$ cat src/rtl/memoria_unidade_controle_param_if.sv
// Bus between the memory-game control unit (master) and its datapath (slave):
// ROM address, current round index, LED enable, play-register controls and the comparator result.
interface memoria_unidade_controle_param_if #(
  parameter int AW = 4
);
  logic [AW-1:0] endereco;
  logic [AW-1:0] rodada;
  logic          leds_en;
  logic          zeraR;
  logic          registraR;
  logic          igual;

  modport master (output endereco, rodada, leds_en, zeraR, registraR, input igual);
  modport slave  (input endereco, rodada, leds_en, zeraR, registraR, output igual);
endinterface

$ cat src/rtl/memoria_unidade_controle_param.sv
// Control unit for the memory game: owns position, round, lives and timer counters and sequences
// showing the LED pattern, collecting player moves and reporting the game result.
module memoria_unidade_controle_param #(
  parameter int N_JOGADAS = 16,
  parameter int T_LED     = 1000,
  parameter int T_APAGADO = 250,
  parameter int T_JOGADA  = 3000,
  parameter int VIDAS     = 3
) (
  input  logic       clock,
  input  logic       reset,
  input  logic       jogar,
  input  logic [1:0] nivel,
  input  logic       modo,
  input  logic       tem_jogada,
  memoria_unidade_controle_param_if.master dp,
  output logic [2:0] vidas,
  output logic       pronto,
  output logic       ganhou,
  output logic       perdeu,
  output logic       deu_timeout,
  output logic [3:0] db_estado
);
  localparam int AW    = $clog2(N_JOGADAS);
  localparam int PASSO = N_JOGADAS / 4;
  localparam int T_MAX = (T_LED > T_APAGADO) ? ((T_LED > T_JOGADA) ? T_LED : T_JOGADA)
                                             : ((T_APAGADO > T_JOGADA) ? T_APAGADO : T_JOGADA);
  localparam int TW    = $clog2(T_MAX);

  localparam logic [TW-1:0] T_LED_FIM     = TW'(T_LED - 1);
  localparam logic [TW-1:0] T_APAGADO_FIM = TW'(T_APAGADO - 1);
  localparam logic [TW-1:0] T_JOGADA_FIM  = TW'(T_JOGADA - 1);
  localparam logic [2:0]    VIDAS_INI     = 3'(VIDAS);

  // Encodings double as the debug state code.
  typedef enum logic [3:0] {
    INICIAL     = 4'h0,
    PREPARACAO  = 4'h1,
    NOVA_RODADA = 4'h2,
    ESPERA      = 4'h3,
    REGISTRA    = 4'h4,
    COMPARA     = 4'h5,
    PROXIMO     = 4'h6,
    ERRO_VIDA   = 4'h7,
    FIM_ACERTO  = 4'hA,
    MOSTRA      = 4'hB,
    APAGA       = 4'hC,
    FIM_MOSTRA  = 4'hD,
    FIM_ERRO    = 4'hE,
    FIM_TIMEOUT = 4'hF
  } estado_t;

  estado_t       estado;
  logic [AW-1:0] endereco_q;
  logic [AW-1:0] rodada_q;
  logic [AW-1:0] limite_q;
  logic [2:0]    vidas_q;
  logic [TW-1:0] timer_q;
  logic [AW-1:0] limite_novo;

  // Handshakes: tem_jogada is a one-cycle valid that is only accepted (ready) in ESPERA and is
  // dropped elsewhere; registraR loads the play register and igual is valid one cycle later, in COMPARA.
  always_comb limite_novo = AW'(PASSO * (int'(nivel) + 1) - 1);

  always_ff @(posedge clock or negedge reset) begin
    if (!reset) begin
      estado     <= INICIAL;
      endereco_q <= '0;
      rodada_q   <= '0;
      limite_q   <= '0;
      vidas_q    <= '0;
      timer_q    <= '0;
    end else begin
      case (estado)
        INICIAL: if (jogar) estado <= PREPARACAO;
        PREPARACAO: begin
          limite_q <= limite_novo;
          rodada_q <= modo ? limite_novo : '0;
          vidas_q  <= VIDAS_INI;
          estado   <= NOVA_RODADA;
        end
        NOVA_RODADA: begin
          endereco_q <= '0;
          timer_q    <= '0;
          estado     <= MOSTRA;
        end
        MOSTRA: begin
          if (timer_q == T_LED_FIM) begin
            timer_q <= '0;
            estado  <= APAGA;
          end else begin
            timer_q <= timer_q + TW'(1);
          end
        end
        APAGA: begin
          if (timer_q == T_APAGADO_FIM) begin
            timer_q <= '0;
            if (endereco_q == rodada_q) begin
              estado <= FIM_MOSTRA;
            end else begin
              endereco_q <= endereco_q + AW'(1);
              estado     <= MOSTRA;
            end
          end else begin
            timer_q <= timer_q + TW'(1);
          end
        end
        FIM_MOSTRA: begin
          endereco_q <= '0;
          timer_q    <= '0;
          estado     <= ESPERA;
        end
        ESPERA: begin
          // A press on the last allowed cycle still counts as a move.
          if (tem_jogada)                   estado  <= REGISTRA;
          else if (timer_q == T_JOGADA_FIM) estado  <= FIM_TIMEOUT;
          else                              timer_q <= timer_q + TW'(1);
        end
        REGISTRA: estado <= COMPARA;
        COMPARA: begin
          if (!dp.igual) begin
            if (vidas_q > 3'd1) begin
              estado <= ERRO_VIDA;
            end else begin
              vidas_q <= '0;
              estado  <= FIM_ERRO;
            end
          end else if (endereco_q != rodada_q) begin
            estado <= PROXIMO;
          end else if (rodada_q == limite_q) begin
            estado <= FIM_ACERTO;
          end else begin
            rodada_q <= rodada_q + AW'(1);
            estado   <= NOVA_RODADA;
          end
        end
        PROXIMO: begin
          endereco_q <= endereco_q + AW'(1);
          timer_q    <= '0;
          estado     <= ESPERA;
        end
        ERRO_VIDA: begin
          vidas_q <= vidas_q - 3'd1;
          estado  <= NOVA_RODADA;
        end
        FIM_ACERTO, FIM_ERRO, FIM_TIMEOUT: if (jogar) estado <= PREPARACAO;
        default: estado <= INICIAL;
      endcase
    end
  end

  // Moore outputs, decoded only from the state register.
  always_comb begin
    dp.leds_en   = 1'b0;
    dp.zeraR     = 1'b0;
    dp.registraR = 1'b0;
    pronto       = 1'b0;
    ganhou       = 1'b0;
    perdeu       = 1'b0;
    deu_timeout  = 1'b0;
    db_estado    = 4'h9;
    case (estado)
      INICIAL:     begin dp.zeraR = 1'b1; db_estado = 4'h0; end
      PREPARACAO:  begin dp.zeraR = 1'b1; db_estado = 4'h1; end
      NOVA_RODADA: db_estado = 4'h2;
      ESPERA:      db_estado = 4'h3;
      REGISTRA:    begin dp.registraR = 1'b1; db_estado = 4'h4; end
      COMPARA:     db_estado = 4'h5;
      PROXIMO:     db_estado = 4'h6;
      ERRO_VIDA:   begin dp.zeraR = 1'b1; db_estado = 4'h7; end
      MOSTRA:      begin dp.leds_en = 1'b1; db_estado = 4'hB; end
      APAGA:       db_estado = 4'hC;
      FIM_MOSTRA:  db_estado = 4'hD;
      FIM_ACERTO:  begin pronto = 1'b1; ganhou = 1'b1; db_estado = 4'hA; end
      FIM_ERRO:    begin pronto = 1'b1; perdeu = 1'b1; db_estado = 4'hE; end
      FIM_TIMEOUT: begin pronto = 1'b1; perdeu = 1'b1; deu_timeout = 1'b1; db_estado = 4'hF; end
      default:     db_estado = 4'h9;
    endcase
  end

  assign dp.endereco = endereco_q;
  assign dp.rodada   = rodada_q;
  assign vidas       = vidas_q;
endmodule
$ cat src/flat_wrapper.sv
// flat-port wrapper written by rule: the top's interface ports become plain ports
module memoria_unidade_controle_param_flat 
#(
  parameter int N_JOGADAS = 16,
  parameter int T_LED     = 1000,
  parameter int T_APAGADO = 250,
  parameter int T_JOGADA  = 3000,
  parameter int VIDAS     = 3
)
  (clock, reset, jogar, nivel, modo, tem_jogada, vidas, pronto, ganhou, perdeu, deu_timeout, db_estado, dp_endereco, dp_rodada, dp_leds_en, dp_zeraR, dp_registraR, dp_igual);
  memoria_unidade_controle_param_if dp_i ();
  input  logic clock;
  input  logic reset;
  input  logic jogar;
  input  logic [1:0] nivel;
  input  logic modo;
  input  logic tem_jogada;
  output logic [2:0] vidas;
  output logic pronto;
  output logic ganhou;
  output logic perdeu;
  output logic deu_timeout;
  output logic [3:0] db_estado;
  output wire logic [$bits(dp_i.endereco)-1:0] dp_endereco;
  output wire logic [$bits(dp_i.rodada)-1:0] dp_rodada;
  output wire logic [$bits(dp_i.leds_en)-1:0] dp_leds_en;
  output wire logic [$bits(dp_i.zeraR)-1:0] dp_zeraR;
  output wire logic [$bits(dp_i.registraR)-1:0] dp_registraR;
  input wire logic [$bits(dp_i.igual)-1:0] dp_igual;
  assign dp_endereco = dp_i.endereco;
  assign dp_rodada = dp_i.rodada;
  assign dp_leds_en = dp_i.leds_en;
  assign dp_zeraR = dp_i.zeraR;
  assign dp_registraR = dp_i.registraR;
  assign dp_i.igual = dp_igual;
  memoria_unidade_controle_param #(.N_JOGADAS(N_JOGADAS), .T_LED(T_LED), .T_APAGADO(T_APAGADO), .T_JOGADA(T_JOGADA), .VIDAS(VIDAS)) u_core (.clock(clock), .reset(reset), .jogar(jogar), .nivel(nivel), .modo(modo), .tem_jogada(tem_jogada), .dp(dp_i), .vidas(vidas), .pronto(pronto), .ganhou(ganhou), .perdeu(perdeu), .deu_timeout(deu_timeout), .db_estado(db_estado));
endmodule
$ cat config.mk
export PLATFORM = ihp-sg13g2
export DESIGN_NAME = memoria_unidade_controle_param_flat
export DESIGN_NICKNAME = d
export VERILOG_FILES = /design/src/rtl/memoria_unidade_controle_param_if.sv /design/src/rtl/memoria_unidade_controle_param.sv /design/src/flat_wrapper.sv
export SDC_FILE = /design/constraint.sdc
export NUM_CORES = 1
export LEC_CHECK = 0
export BUFFER_PORTS_ARGS = -buffer_cell sg13g2_buf_2
export CAP_MARGIN = 10
export CORE_AREA = 18 18 100 103
export CTS_BUF_LIST = sg13g2_buf_8
export DETAILED_ROUTE_END_ITERATION = 10
export DIE_AREA = 0 0 118 121
export PLACE_DENSITY_LB_ADDON = 0.2
export SLEW_MARGIN = 20
export SYNTH_ARGS = -nofsm -noshare
export SYNTH_HDL_FRONTEND = slang
export SYNTH_SLANG_ARGS = --single-unit
export TNS_END_PERCENT = 100
$ cat constraint.sdc
create_clock -name clock -period 4.47 [get_ports clock]
set_clock_uncertainty 0.15 [all_clocks]
set_input_delay 1.341 -clock clock [delete_from_list [all_inputs] [get_ports clock]]
set_output_delay 1.341 -clock clock [all_outputs]
set_load 0.05 [all_outputs]
$ cat ihp-sg13g2_excerpts/config.mk
# Excerpt of ihp-sg13g2/config.mk
# A value set with ?= is a default, which the design's own settings replace.
export DONT_USE_CELLS += \
sg13g2_lgcp_1 \
sg13g2_sighold \
sg13g2_slgcp_1 \
sg13g2_dfrbp_2
export MIN_ROUTING_LAYER    ?= Metal2
export MAX_ROUTING_LAYER    ?= Metal5
$ cat ihp-sg13g2_excerpts/tech.lef
# Excerpt of ihp-sg13g2/lef/sg13g2_tech.lef
LAYER Metal2
  TYPE ROUTING ;
  DIRECTION VERTICAL ;
  PITCH 0.48 ;
  WIDTH 0.20 ;
END Metal2
LAYER Metal3
  TYPE ROUTING ;
  DIRECTION HORIZONTAL ;
  PITCH 0.42 ;
  WIDTH 0.20 ;
END Metal3
LAYER Metal4
  TYPE ROUTING ;
  DIRECTION VERTICAL ;
  PITCH 0.48 ;
  WIDTH 0.20 ;
END Metal4
LAYER Metal5
  TYPE ROUTING ;
  DIRECTION HORIZONTAL ;
  PITCH 0.42 ;
  WIDTH 0.20 ;
END Metal5
# Excerpt of ihp-sg13g2/lef/sg13g2_stdcell.lef
SITE CoreSite
  CLASS CORE ;
  SIZE 0.48 BY 3.78 ;
END CoreSite
$ cat ihp-sg13g2_excerpts/setRC.tcl
# Excerpt of ihp-sg13g2/setRC.tcl
# Resistance in kohm and capacitance in pF, per um of wire. Final timing uses extracted values instead.
set_layer_rc -layer Metal2 -resistance 2.53519E-03 -capacitance 1.69121E-04
set_layer_rc -layer Metal3 -resistance 1.54329E-03 -capacitance 1.82832E-04
set_layer_rc -layer Metal4 -resistance 6.31424E-04 -capacitance 1.66454E-04
set_layer_rc -layer Metal5 -resistance 6.84051E-04 -capacitance 8.57431E-05
set_wire_rc -signal -resistance 2.07259E-03 -capacitance 1.73072E-04
set_wire_rc -clock -resistance 2.48603E-03 -capacitance 1.44812E-04
$ cat ihp-sg13g2_excerpts/cells.lib
/* An excerpt, not the whole library; the values are those that the flow read. Cells: for some kinds
   of gate, the type with the most instances after synthesis of run 1. Some cells of the worst setup
   path after layout of run 1 are included. Some of that path's arcs have their delay table, in
   full. Further tables are examples, with their first few index points only. Everything else is
   left out. */
/* ihp-sg13g2/lib/sg13g2_stdcell_typ_1p20V_25C.lib */
library (sg13g2_stdcell_typ_1p20V_25C) {
  delay_model : table_lookup;
  capacitive_load_unit (1,pf);
  leakage_power_unit : "1pW";
  time_unit : "1ns";
  voltage_unit : "1V";
  nom_temperature : 25;
  nom_voltage : 1.2;
  operating_conditions (sg13g2_stdcell_typ_1p20V_25C) {
    process : 1;
    temperature : 25;
    voltage : 1.2;
  }
  power_lut_template (POWER_7x7ds1) {
    variable_1 : input_transition_time;
    variable_2 : total_output_net_capacitance;
  }
  lu_table_template (TIMING_DELAY_7x7ds1) {
    variable_1 : input_net_transition;
    variable_2 : total_output_net_capacitance;
  }
  power_lut_template (passive_POWER_7x1ds1) {
    variable_1 : input_transition_time;
  }
  cell (sg13g2_a21oi_1) {
    area : 9.072;
    cell_leakage_power : 114.477;
    pin (Y) {
      direction : "output";
      function : "!((A1*A2)+B1)";
    }
    pin (A1) {
      direction : "input";
      capacitance : 0.00301392;
    }
    pin (A2) {
      direction : "input";
      capacitance : 0.00304949;
    }
    pin (B1) {
      direction : "input";
      capacitance : 0.00287829;
    }
  }
  cell (sg13g2_buf_1) {
    area : 7.2576;
    pin (X) {
      direction : "output";
      function : "A";
      timing () {
        related_pin : "A";
        timing_sense : positive_unate;
        timing_type : combinational;
        cell_rise (TIMING_DELAY_7x7ds1) {
          index_1 ("0.0186, 0.0966, 0.174, 0.3294, 0.6408, 1.263, 2.5074");
          index_2 ("0.001, 0.0234, 0.039, 0.0648, 0.108, 0.18, 0.3");
          values ( \
            "0.0497009, 0.115315, 0.158891, 0.230819, 0.350969, 0.551218, 0.884669", \
            "0.0829743, 0.149228, 0.192875, 0.26469, 0.385024, 0.585176, 0.91895", \
            "0.103788, 0.170779, 0.214343, 0.286279, 0.406452, 0.606907, 0.940268", \
            "0.132908, 0.202704, 0.246186, 0.317797, 0.437829, 0.63809, 0.971759", \
            "0.172056, 0.249008, 0.292117, 0.363637, 0.483223, 0.683356, 1.01661", \
            "0.224761, 0.315172, 0.358203, 0.429152, 0.5489, 0.747993, 1.08054", \
            "0.295565, 0.406667, 0.45348, 0.525325, 0.64542, 0.845755, 1.1786" \
          );
        }
      }
    }
    pin (A) {
      direction : "input";
      capacitance : 0.00226339;
    }
  }
  cell (sg13g2_dfrbpq_1) {
    area : 48.9888;
    cell_leakage_power : 510.516;
    pin (Q) {
      direction : "output";
      function : "IQ";
    }
    pin (CLK) {
      direction : "input";
      capacitance : 0.00276968;
      internal_power () {
        rise_power (passive_POWER_7x1ds1) {
          index_1 ("0.0186, 0.0966");
          values ( \
            "0.0110468, 0.0106605" \
          );
        }
      }
    }
    pin (D) {
      direction : "input";
      capacitance : 0.00141962;
    }
    pin (RESET_B) {
      direction : "input";
      capacitance : 0.00508666;
    }
    ff (IQ,IQN) {
      clear : "RESET_B'";
      clocked_on : "CLK";
      next_state : "D";
    }
  }
  cell (sg13g2_inv_1) {
    area : 5.4432;
    pin (Y) {
      direction : "output";
      function : "!(A)";
      timing () {
        related_pin : "A";
        timing_sense : negative_unate;
        timing_type : combinational;
        cell_rise (TIMING_DELAY_7x7ds1) {
          index_1 ("0.0186, 0.0966, 0.174, 0.3294, 0.6408, 1.263, 2.5074");
          index_2 ("0.001, 0.0234, 0.039, 0.0648, 0.108, 0.18, 0.3");
          values ( \
            "0.0205647, 0.0848969, 0.128137, 0.199515, 0.318905, 0.518173, 0.849492", \
            "0.0398334, 0.127379, 0.172342, 0.243951, 0.363448, 0.563548, 0.894211", \
            "0.0494593, 0.16103, 0.211237, 0.285953, 0.405855, 0.604919, 0.93662", \
            "0.06145, 0.213087, 0.276414, 0.363301, 0.491278, 0.693125, 1.02497", \
            "0.0755205, 0.288689, 0.374069, 0.487653, 0.64212, 0.86334, 1.20383", \
            "0.0904964, 0.386189, 0.508826, 0.663145, 0.869187, 1.1435, 1.52963", \
            "0.103076, 0.507299, 0.680755, 0.904929, 1.19043, 1.56201, 2.05537" \
          );
        }
      }
    }
    pin (A) {
      direction : "input";
      capacitance : 0.00286745;
    }
  }
  cell (sg13g2_nand2_1) {
    area : 7.2576;
    cell_leakage_power : 81.2456;
    pin (Y) {
      direction : "output";
      function : "!(A*B)";
    }
    pin (A) {
      direction : "input";
      capacitance : 0.00288593;
    }
    pin (B) {
      direction : "input";
      capacitance : 0.00297812;
    }
  }
  cell (sg13g2_nor2_1) {
    area : 7.2576;
    cell_leakage_power : 82.9235;
    pin (Y) {
      direction : "output";
      function : "!(A+B)";
    }
    pin (A) {
      direction : "input";
      capacitance : 0.00304068;
    }
    pin (B) {
      direction : "input";
      capacitance : 0.00291906;
    }
  }
  cell (sg13g2_o21ai_1) {
    area : 9.072;
    cell_leakage_power : 126.64;
    pin (Y) {
      direction : "output";
      function : "!((A1+A2)*B1)";
      internal_power () {
        related_pin : "B1";
        rise_power (POWER_7x7ds1) {
          index_1 ("0.0186, 0.0966");
          index_2 ("0.001, 0.0234");
          values ( \
            "0.00172614, 0.00224959", \
            "0.00156982, 0.00200902" \
          );
        }
      }
    }
    pin (A1) {
      direction : "input";
      capacitance : 0.00337155;
    }
    pin (A2) {
      direction : "input";
      capacitance : 0.0033406;
    }
    pin (B1) {
      direction : "input";
      capacitance : 0.00320963;
    }
  }
}
* Word level (Yosys, flattened, before mapping)
Cells that the tools add are included.
Storage, ports and cells: bits in registers 31, word-level logic and storage cells 97
Operators by class: add/sub/neg operators 6, reduce and logical (&&, ||, !) cells 18, equal/unequal tests 31, muxes and demuxes 35, $lt $le $gt $ge 1
Operators by type and width (number):
- $mux W4 | 15
- $pmux W4 S14 | 1
- $mux W12 | 4
- $pmux W12 S4 | 1
- $pmux W4 S9 | 1
- $eq A4 B4 Y1 const B | 6
- $eq A4 B3 Y1 const B | 4
- $ne A2 B2 Y1 const B | 8
- $add A12 B1 Y12 const B | 1
- $eq A12 B10 Y1 const B | 1
- $eq A12 B12 Y1 const B | 1
- $eq A12 B8 Y1 const B | 1
- $pmux W4 S3 | 1
- $mux W3 | 3
- $pmux W3 S3 | 1
- $reduce_and A3 Y1 | 3
- $reduce_or A3 Y1 | 3
- $add A4 B1 Y4 const B | 2
- $eq A4 B2 Y1 const B | 2
- $eq A4 B4 Y1 | 2
- $pmux W4 S2 | 1
- $reduce_and A4 Y1 | 2
- $reduce_or A2 Y1 | 4
- $mux W1 | 7
- 13 further kinds | 16

* Logic depth before layout (Yosys ltp)
Gate-level depths: netlist of run 1.
depth in word-level cells 5, gate-level depth with buffers 8

* Least setup slack after synthesis of run 1
OpenSTA, ideal clock, no wires.
path kind reg2out, start register u_core.estado[2], end output dp_registraR, stages on the path, launching flop included 5, data arrival time 1227 ps, slack 1752 ps, buffers on the path 2, required time 2979 ps, cells stage by stage dfrbpq_1 -> buf_1 -> buf_2 -> inv_1 -> nor4_1
On the way: longest elaborated chain between the ends 2
Ends and longest elaborated chain:
- start, declared | RTL line memoria_unidade_controle_param.sv:53 | estado_t estado;
- start signal, assigned | RTL line memoria_unidade_controle_param.sv:67 | estado <= INICIAL;
- start signal, assigned | RTL line memoria_unidade_controle_param.sv:75 | INICIAL: if (jogar) estado <= PREPARACAO;
- start signal, assigned | RTL line memoria_unidade_controle_param.sv:80 | estado <= NOVA_RODADA;
- $eq A4 B3 Y1 | RTL line memoria_unidade_controle_param.sv:162 | case (estado)
- $mux W1 | RTL line memoria_unidade_controle_param.sv:162
- end, declared | RTL line flat_wrapper.sv:28 | output wire logic [$bits(dp_i.registraR)-1:0] dp_registraR;
Every way passes these cells.

* Worst setup path after layout of run 1
start register u_core.estado[1], end output pronto
On the way: longest elaborated chain between the ends 3, elaborated cells on any way between the ends 5, classes of those cells 3 x eq/ne; 1 x mux; 1 x reduce/logical
Ends and longest elaborated chain:
- $eq A4 B4 Y1 | RTL line memoria_unidade_controle_param.sv:162
- $reduce_or A3 Y1 (no source line) (*)
- $mux W1 (*) | RTL line memoria_unidade_controle_param.sv:162
- end, declared | RTL line flat_wrapper.sv:19 | output logic pronto;
Mark *: on every way between the ends. The rest lies on a longest branch, timed or not.

* Use of the excerpt's cells after synthesis of run 1
Instances and area:
- dfrbpq_1 | number 30, area of all instances 1469.7 um^2
- nand2_1 | number 29, area of all instances 210.5 um^2
- o21ai_1 | number 28, area of all instances 254.0 um^2
- nor2_1 | number 24, area of all instances 174.2 um^2
- a21oi_1 | number 20, area of all instances 181.4 um^2
- inv_1 | number 15, area of all instances 81.6 um^2
- buf_1 | number 8, area of all instances 58.1 um^2
- other types (24) | number 121, area of all instances 1360.6 um^2
- all cells | number 275, area of all instances 3790.1 um^2

* Slew, load and delay along the final worst setup path of run 1
With extracted wires. A load is pins plus wire; the timer also models wire resistance, so a delay can differ from the table's value at that load.
Launch: path kind reg2out, launch clock arrival 0.1691 ns
Arc by arc:
- dfrbpq_1 | arc CLK -> Q, edges rise -> rise, wire delay to the input 0.0000 ns, input slew 0.0270 ns, load capacitance 0.0174 pF, cell delay 0.2082 ns, arrival at the output 0.3773 ns
- buf_1 | arc A -> X, edges rise -> rise, wire delay to the input 0.0000 ns, input slew 0.0787 ns, load capacitance 0.0340 pF, cell delay 0.1708 ns, arrival at the output 0.5481 ns
- buf_1 | arc A -> X, edges rise -> rise, wire delay to the input 0.0007 ns, input slew 0.1444 ns, load capacitance 0.0365 pF, cell delay 0.1988 ns, arrival at the output 0.7476 ns
- and2_1 | arc B -> X, edges rise -> rise, wire delay to the input 0.0003 ns, input slew 0.1546 ns, load capacitance 0.0037 pF, cell delay 0.1262 ns, arrival at the output 0.8741 ns
- o21ai_1 | arc B1 -> Y, edges rise -> fall, wire delay to the input 0.0000 ns, input slew 0.0318 ns, load capacitance 0.0112 pF, cell delay 0.0787 ns, arrival at the output 0.9528 ns
- inv_1 | arc A -> Y, edges fall -> rise, wire delay to the input 0.0001 ns, input slew 0.0948 ns, load capacitance 0.0051 pF, cell delay 0.0554 ns, arrival at the output 1.0083 ns
- buf_2 | arc A -> X, edges rise -> rise, wire delay to the input 0.0001 ns, input slew 0.0425 ns, load capacitance 0.0523 pF, cell delay 0.1452 ns, arrival at the output 1.1536 ns
At the end point: data arrival time 1.1543 ns, required time 2.9790 ns, slack 1.8247 ns

==> run metrics, run 1 <==
number of vias after detailed routing=1997; proportion of synthesized chip area in sequential cells=38.78%; count of unique library cells instantiated by Yosys=31; first-pass GRT wire length=11810 um; most used cells in the layout excluding fill and tap cells=30 x dfrbpq_1, 29 x nand2_1, 29 x buf_2, 28 x o21ai_1, 24 x nor2_1; Post-CTS Repair Setup Buffers=0; Final Net Count=about 330; fraction of post-synthesis cell area in the top cell type by area=38.78%; CTS tree=done; path type of the worst min-delay path=flip-flop to flip-flop; routing usage on Metal4=less than 1%; worst slew margin relative to its limit=87.02%; site row count=22; cells resized by post-CTS repair=0; register-to-register setup slack=2.55 ns; Worst Hold Depth=1; number of buffers added on ports=29; detailed-route wire length=between 7000 and 8000 um; number of nets still failing antenna checks after routing=0; TritonCTS buffer count=9; Worst Hold Launch=u_core.limite_q[1]; RSZ-0062 raised after global routing=no; status=completed; Metal2 global-route usage=~19%; Critical Path AT=1.15 ns; Placement Setup Slack=1.923 ns; initial antenna violation count=0; highest-delay cell along the critical path=dfrbpq_1; depth of the most critical reg-to-reg path=9; Avg Vias per Cell=6.300; largest cells by area after synthesis=dfrbpq_1 39%, o21ai_1 6.7%, nand2_1 5.6%; layout overhead on the synthesized area=12.49%; highest attainable clock frequency=378.0 MHz; Routability Congestion=0.4783; syn_area_per_cell=13.78 um2; post-synthesis instance total=about 280; Synthesized Nets=283; setup TNS after final layout=0 ns; static leakage=174.5 nW; count of clock tree sinks=30; DRT Metal2 WL=3604 um; Final Cycle Share=between 50% and 60%; total length of routed Metal4 wires=about 260 um; placeable core area=~6800 um2; global router's overall resource usage=7.450%; startpoint of the lowest-slack register-to-register path=u_core.estado[1]; die boundary width=118 um; effective utilization at floorplan=roughly 56%; Root Driver=buf_8; number of buffer and inverter instances along the worst setup path=4; cell family with the largest share of critical-path delay=buffers and inverters; kind of capture point of the worst setup path=output pin; total gr overflow=0; power density normalized to cell area=339.1 nW/um2; post-synthesis cell area=3790 um2; Initial DRC Count=100; Least-Margin Pin Slew=between 0.3 and 0.4 ns; number of setup violations in the final report=0; busiest metal layer after global routing=Metal2; DRC=0; number of antenna cells inserted=0; fill cell instance count of the final layout=~380; number of top-level design ports=30; Clock H-tree levels=3; CP Launch Type=flip-flop; IR drop worst, VDD=approximately 4200 uV; fraction of layout instances using a drive strength above 1=between 10% and 20%; max-slew violation count=0; worst-path cell chain=buf_1, buf_1, and2_1, o21ai_1, inv_1, buf_2; capture point of the worst reg-to-reg path=u_core.timer_q[7]; number of search-and-repair iterations in the first detailed-routing pass=4; Worst path most repeated cell=buf_1; die area=14280 um2; endpoint of the worst hold-timing path=u_core.limite_q[1]; # hold bufs at CTS=0; Metal3 usage in global routing=11.55%; number of warning messages in the yosys log=1; data required time of the critical path=a little under 3 ns; Hold Fails Final Rpt=0; maximum fanout along the worst path=8; latest clock arrival within the worst-skew pair=around 0.17 ns; number of maximum-capacitance violations=0; # Taps=0; Metal3 Wirelength=3223 um; final routed wire length divided by cell count=22.36 um; maximum cell stage delay along the critical path=0.21 ns; buffer levels on the longest clock path=2; post-synthesis register bit count=30; DPL Wire Length=5471 um; die outline height=121 um; vias in the first global route=2028; final critical-path required period=2.645 ns; worst setup margin=1.825 ns; pins over their fanout limit=0; commonest non-fill, non-tap cell in the layout=dfrbpq_1; maximum number of pins on one net before global-route repair=9; WS Path Type=flip-flop to output pin; cell type contributing the most total cell area after synthesis=dfrbpq_1; clock transition at the registers of the reported paths=around 0.030 ns
-- power by group --
part | switching, W | total (W) | internal (W)
clock network | 0.0000792 | 0.000228 | 0.000149
logic | 0.000447 | 0.000674 | 0.000228
registers | 0.0000595 | 0.000544 | 0.000484
total | 0.000585 | 0.00145 | 0.000860
-- worst max path at each step --
stage	slack (ns)	cells past startpoint	start	endpoint
global placement	1.95	7	tem_jogada	u_core.timer_q[7]
global route	1.70	6	u_core.estado[1]	pronto
CTS	1.82	6	u_core.estado[1]	pronto
detailed placement	1.92	7	tem_jogada	u_core.timer_q[7]
finish	1.82	6	u_core.estado[1]	pronto
floorplan	1.75	4	u_core.estado[2]	dp_registraR
-- worst reg2reg max path: cells and delay by family, from the launching register on --
family                 cells  stage delay, ns
AO/OA/AOI/OAI              2            0.39
XOR/XNOR                   1            0.13
buffers and inverters      3            0.56
flip-flops                 1            0.21
AND/OR/NAND/NOR            3            0.36
-- registers in the layout (all words and copies together) (netlist names) --
name	flops
u_core.dp.endereco	4
u_core.dp.rodada	4
u_core.estado	4
u_core.limite_q	3
u_core.timer_q	12
u_core.vidas	3
-- through the flow --
stage	cells	utilization [%]	power (W)	hold WS (ns)	cell area (um2)
6_report	317	62.83	0.001446	0.1564	4264
5_1_grt	317	62.83	0.001544	0.1703	4264
4_1_cts	317	62.83	0.001453	0.1552	4264
3_5_place_dp	306	59.55	0.001218	0.1470	4041
3_3_place_gp	306	59.55	0.001213	0.1377	4041
2_1_floorplan	275	-	0.001064	0.1215	3790
-- final cells by class --
cell class | instances | area (um2) | share of cell area [%]
Inverter | 15 | 81.65 | 1.915
Clock buffer | 9 | 212.3 | 4.979
Timing Repair Buffer | 48 | 401.0 | 9.404
Clock inverter | 2 | 10.89 | 0.2553
Multi-Input combinational cell | 213 | 2088 | 48.98
Sequential cell | 30 | 1470 | 34.47
-- cell usage after synthesis --
cell	n
nor3_1	8
and4_1	1
nand2_2	1
o21ai_1	28
a221oi_1	6
a21o_1	6
xnor2_1	6
nor2_1	24
mux2_1	3
and3_1	1
and2_1	7
or3_1	3
nand2_1	29
buf_4	2
nand3_1	14
dfrbpq_1	30
a21oi_1	20
or2_1	7
xor2_1	8
a22oi_1	5
a21oi_2	2
nand2b_1	12
buf_2	7
or4_1	3
nor4_2	1
inv_1	15
buf_1	8
nor4_1	3
nor2b_1	9
nand3b_1	4
nand4_1	2
-- routing by layer --
| layer | up-vias | part of all wire [%] |
|---|---|---|
| Metal4 | 0 | 3.7 |
| Metal1 | 1050 | - |
| Metal5 | - | 0 |
| Metal2 | 891 | 51 |
| Metal3 | 56 | 45 |
-- cells by family after synthesis --
family          share of synthesized area [%]
simple gates                            30.30
flops                                   38.78
xor+xnor                                5.362
mux                                     1.436
buf+inv                                 6.128
compound gates                          17.99
(Power assumes the default switching activity.)
==> run 2: changes to the inputs <==
==> constraint.sdc (replaced) <==
create_clock -name clock -period 2.76 [get_ports clock]
set_clock_uncertainty 0.15 [all_clocks]
set_input_delay 0.828 -clock clock [delete_from_list [all_inputs] [get_ports clock]]
set_output_delay 0.828 -clock clock [all_outputs]
set_load 0.05 [all_outputs]
==> run 2 against run 1 <==
Net effect:
- via count fell by 3.5%
- sequential share of layout area rose by 0.059 points
- die area did not move
- sequential power rose by 64%
- global-route usage fell by 0.18 points
- largest cell class unchanged
- non-clock buffer count fell by 1
- highest routed layer is now Metal5
- sequential cell count did not move
==> run metrics, run 2 (synthesis results as in run 1) <==
Worst path depth=5 (-1); maximum cell stage delay along the critical path=0.25 ns (+0.04 ns); placed instance count=305 (-0.33%); capture point of the worst reg-to-reg path=u_core.timer_q[7]; total gr overflow=0 (unchanged); maximum number of pins on one net before global-route repair=9 (unchanged); effective utilization at floorplan=55.86% (unchanged); share of power burned in registers=38.4% (+0.8 points); placeable core area=6786 um2 (unchanged); Hold Fails Final Rpt=0 (unchanged); RSZ-0062 raised after global routing=no; commonest non-fill, non-tap cell in the layout=dfrbpq_1; global router's overall resource usage=7.275% (-0.18 points); TritonCTS buffer count=9 (unchanged); clock network fraction of total power=15.6% (-0.2 points); worst slew margin relative to its limit=86.76% (-0.25 points); Post-CTS Repair Setup Buffers=0 (unchanged); total chip power=0.002325 W (+61%); final critical-path required period=2.052 ns; Sw Ratio=40.15% (-0.33 points); most used cells in the layout excluding fill and tap cells=30 x dfrbpq_1, 29 x nand2_1, 29 x buf_2, 28 x o21ai_1, 24 x nor2_1; DPL Wire Length=5485 um (+0.25%); status=completed; flip-flop count of the largest register, all copies and words added=12 (unchanged); buffer levels on the longest clock path=2 (unchanged); static leakage=173.6 nW (-0.52%); endpoint of the worst hold-timing path=u_core.limite_q[1]; Critical Path AT=1.07 ns (-0.08 ns); Final Cycle Share=74.36%; Worst Hold Launch=u_core.limite_q[1]; # Taps=0 (unchanged); highest attainable clock frequency=487.3 MHz; Most flops, register=u_core.timer_q; pins over their fanout limit=0 (unchanged); number of search-and-repair iterations in the first detailed-routing pass=4 (unchanged); cell family with the largest share of critical-path delay=buffers and inverters; Least-Margin Pin Slew=0.3319 ns (+0.006369 ns); die outline height=121 um (unchanged); power density normalized to cell area=546.1 nW/um2 (+61%); data required time of the critical path=1.78 ns (-1.20 ns); DRC=0 (unchanged); vias in the first global route=1900 (-6.3%); number of nets still failing antenna checks after routing=0 (unchanged); fraction of layout instances using a drive strength above 1=13.29% (+0.042 points); maximum fanout along the worst path=8 (unchanged); final routed wire length divided by cell count=21.97 um (-1.8%); number of buffers added on ports=29 (unchanged); number of top-level design ports=30 (unchanged); switching power=0.0009334 W (+59%); number of maximum-capacitance violations=0 (unchanged); number of setup violations in the final report=0 (unchanged); startpoint of the lowest-slack register-to-register path=u_core.estado[1]; cells resized by post-CTS repair=0 (unchanged); Initial DRC Count=134 (+34%); Worst Hold Depth=1 (unchanged); count of clock tree sinks=30 (unchanged); site row count=22 (unchanged); number of vias after detailed routing=1928 (-3.5%); kind of capture point of the worst setup path=output pin; CP Launch Type=flip-flop; detailed-route wire length=6942 um (-2.1%); internal power of the cells=0.001391 W (+62%); number of antenna cells inserted=0 (unchanged); Routability Congestion=0.4779 (about the same); first-pass GRT wire length=11540 um (-2.3%); initial antenna violation count=0 (unchanged); number of buffer and inverter instances along the worst setup path=4 (unchanged); die area=14280 um2 (unchanged); IR drop worst, VDD=7906 uV (+87%); Avg Vias per Cell=6.101 (-3.1%); highest-delay cell along the critical path=dfrbpq_1; Placed Area=4033 um2 (-0.18%); WS Path Type=flip-flop to output pin; worst-path cell chain=inv_1, buf_1, o21ai_1, inv_1, buf_2; Comb pwr share=46.0% (-0.6 points); # hold bufs at CTS=0 (unchanged); Final Net Count=324 (-0.31%); setup TNS after final layout=0 ns (unchanged); post-route insts no fill=316 (-0.32%); CTS tree=done; Worst path most repeated cell=inv_1; path type of the worst min-delay path=flip-flop to flip-flop; register-to-register setup slack=1.01 ns (-1.54 ns); final instance area=4257 um2 (-0.17%); max-slew violation count=0 (unchanged); Root Driver=buf_8; fill cell instance count of the final layout=396 (+4.8%); layout overhead on the synthesized area=12.30%; Clock H-tree levels=3 (unchanged); clock transition at the registers of the reported paths=0.03 ns (about the same); die boundary width=118 um (unchanged); latest clock arrival within the worst-skew pair=0.17 ns (about the same); depth of the most critical reg-to-reg path=8 (-1)
-- run 2: cell count changes in the layout (fill, tap and decap cells not counted) --
cell and delta:
buf_1 -1
-- run 2: worst max path at each step --
stage	to	startpoint	slack, ns
6_report	pronto	u_core.estado[0]	0.71
2_1_floorplan	dp_registraR	u_core.estado[2]	0.56
4_1_cts	pronto	u_core.estado[0]	0.71
5_1_grt	deu_timeout	u_core.estado[3]	0.60
3_5_place_dp	u_core.timer_q[7]	tem_jogada	0.73
3_3_place_gp	u_core.timer_q[7]	tem_jogada	0.75
-- run 2: metrics by stage --
stage | setup WS, ns | utilization (%) | hold slack, ns
6_report | 0.7077 | 62.73 | 0.1561
5_1_grt | 0.6041 | 62.73 | 0.1707
4_1_cts | 0.7098 | 62.73 | 0.1483
3_5_place_dp | 0.7329 | 59.44 | 0.1398
3_3_place_gp | 0.7468 | 59.44 | 0.1377
2_1_floorplan | 0.5552 | - | 0.1215
-- run 2: metal layers --
metal   wire length, um  track usage (%)  share of wire [%]  up-vias
Metal1                -                -                  -     1051
Metal2             3710            19.27                 53      832
Metal3             2966            11.02                 43       41
Metal4              213                0                3.1        4
Metal5               52                0               0.75        -
-- run 2: power by group through the flow --
stage,registers (W),clock network (W),logic (W)
6_report,0.000892,0.000363,0.00107
5_1_grt,0.000911,0.000390,0.00118
4_1_cts,0.000893,0.000372,0.00108
3_5_place_dp,0.000898,0,0.00107
3_3_place_gp,0.000898,0,0.00106
2_1_floorplan,0.000959,0,0.000764
-- run 2: area by class of cell --
type	instances	area [um2]	share of cell area (%)
repair buffers	47	393.7	9.250
clock inverters	2	10.89	0.2558
clock buffers	9	212.3	4.987
inverters	15	81.65	1.918
flip-flops and latches	30	1470	34.53
multi-input cells	213	2088	49.06
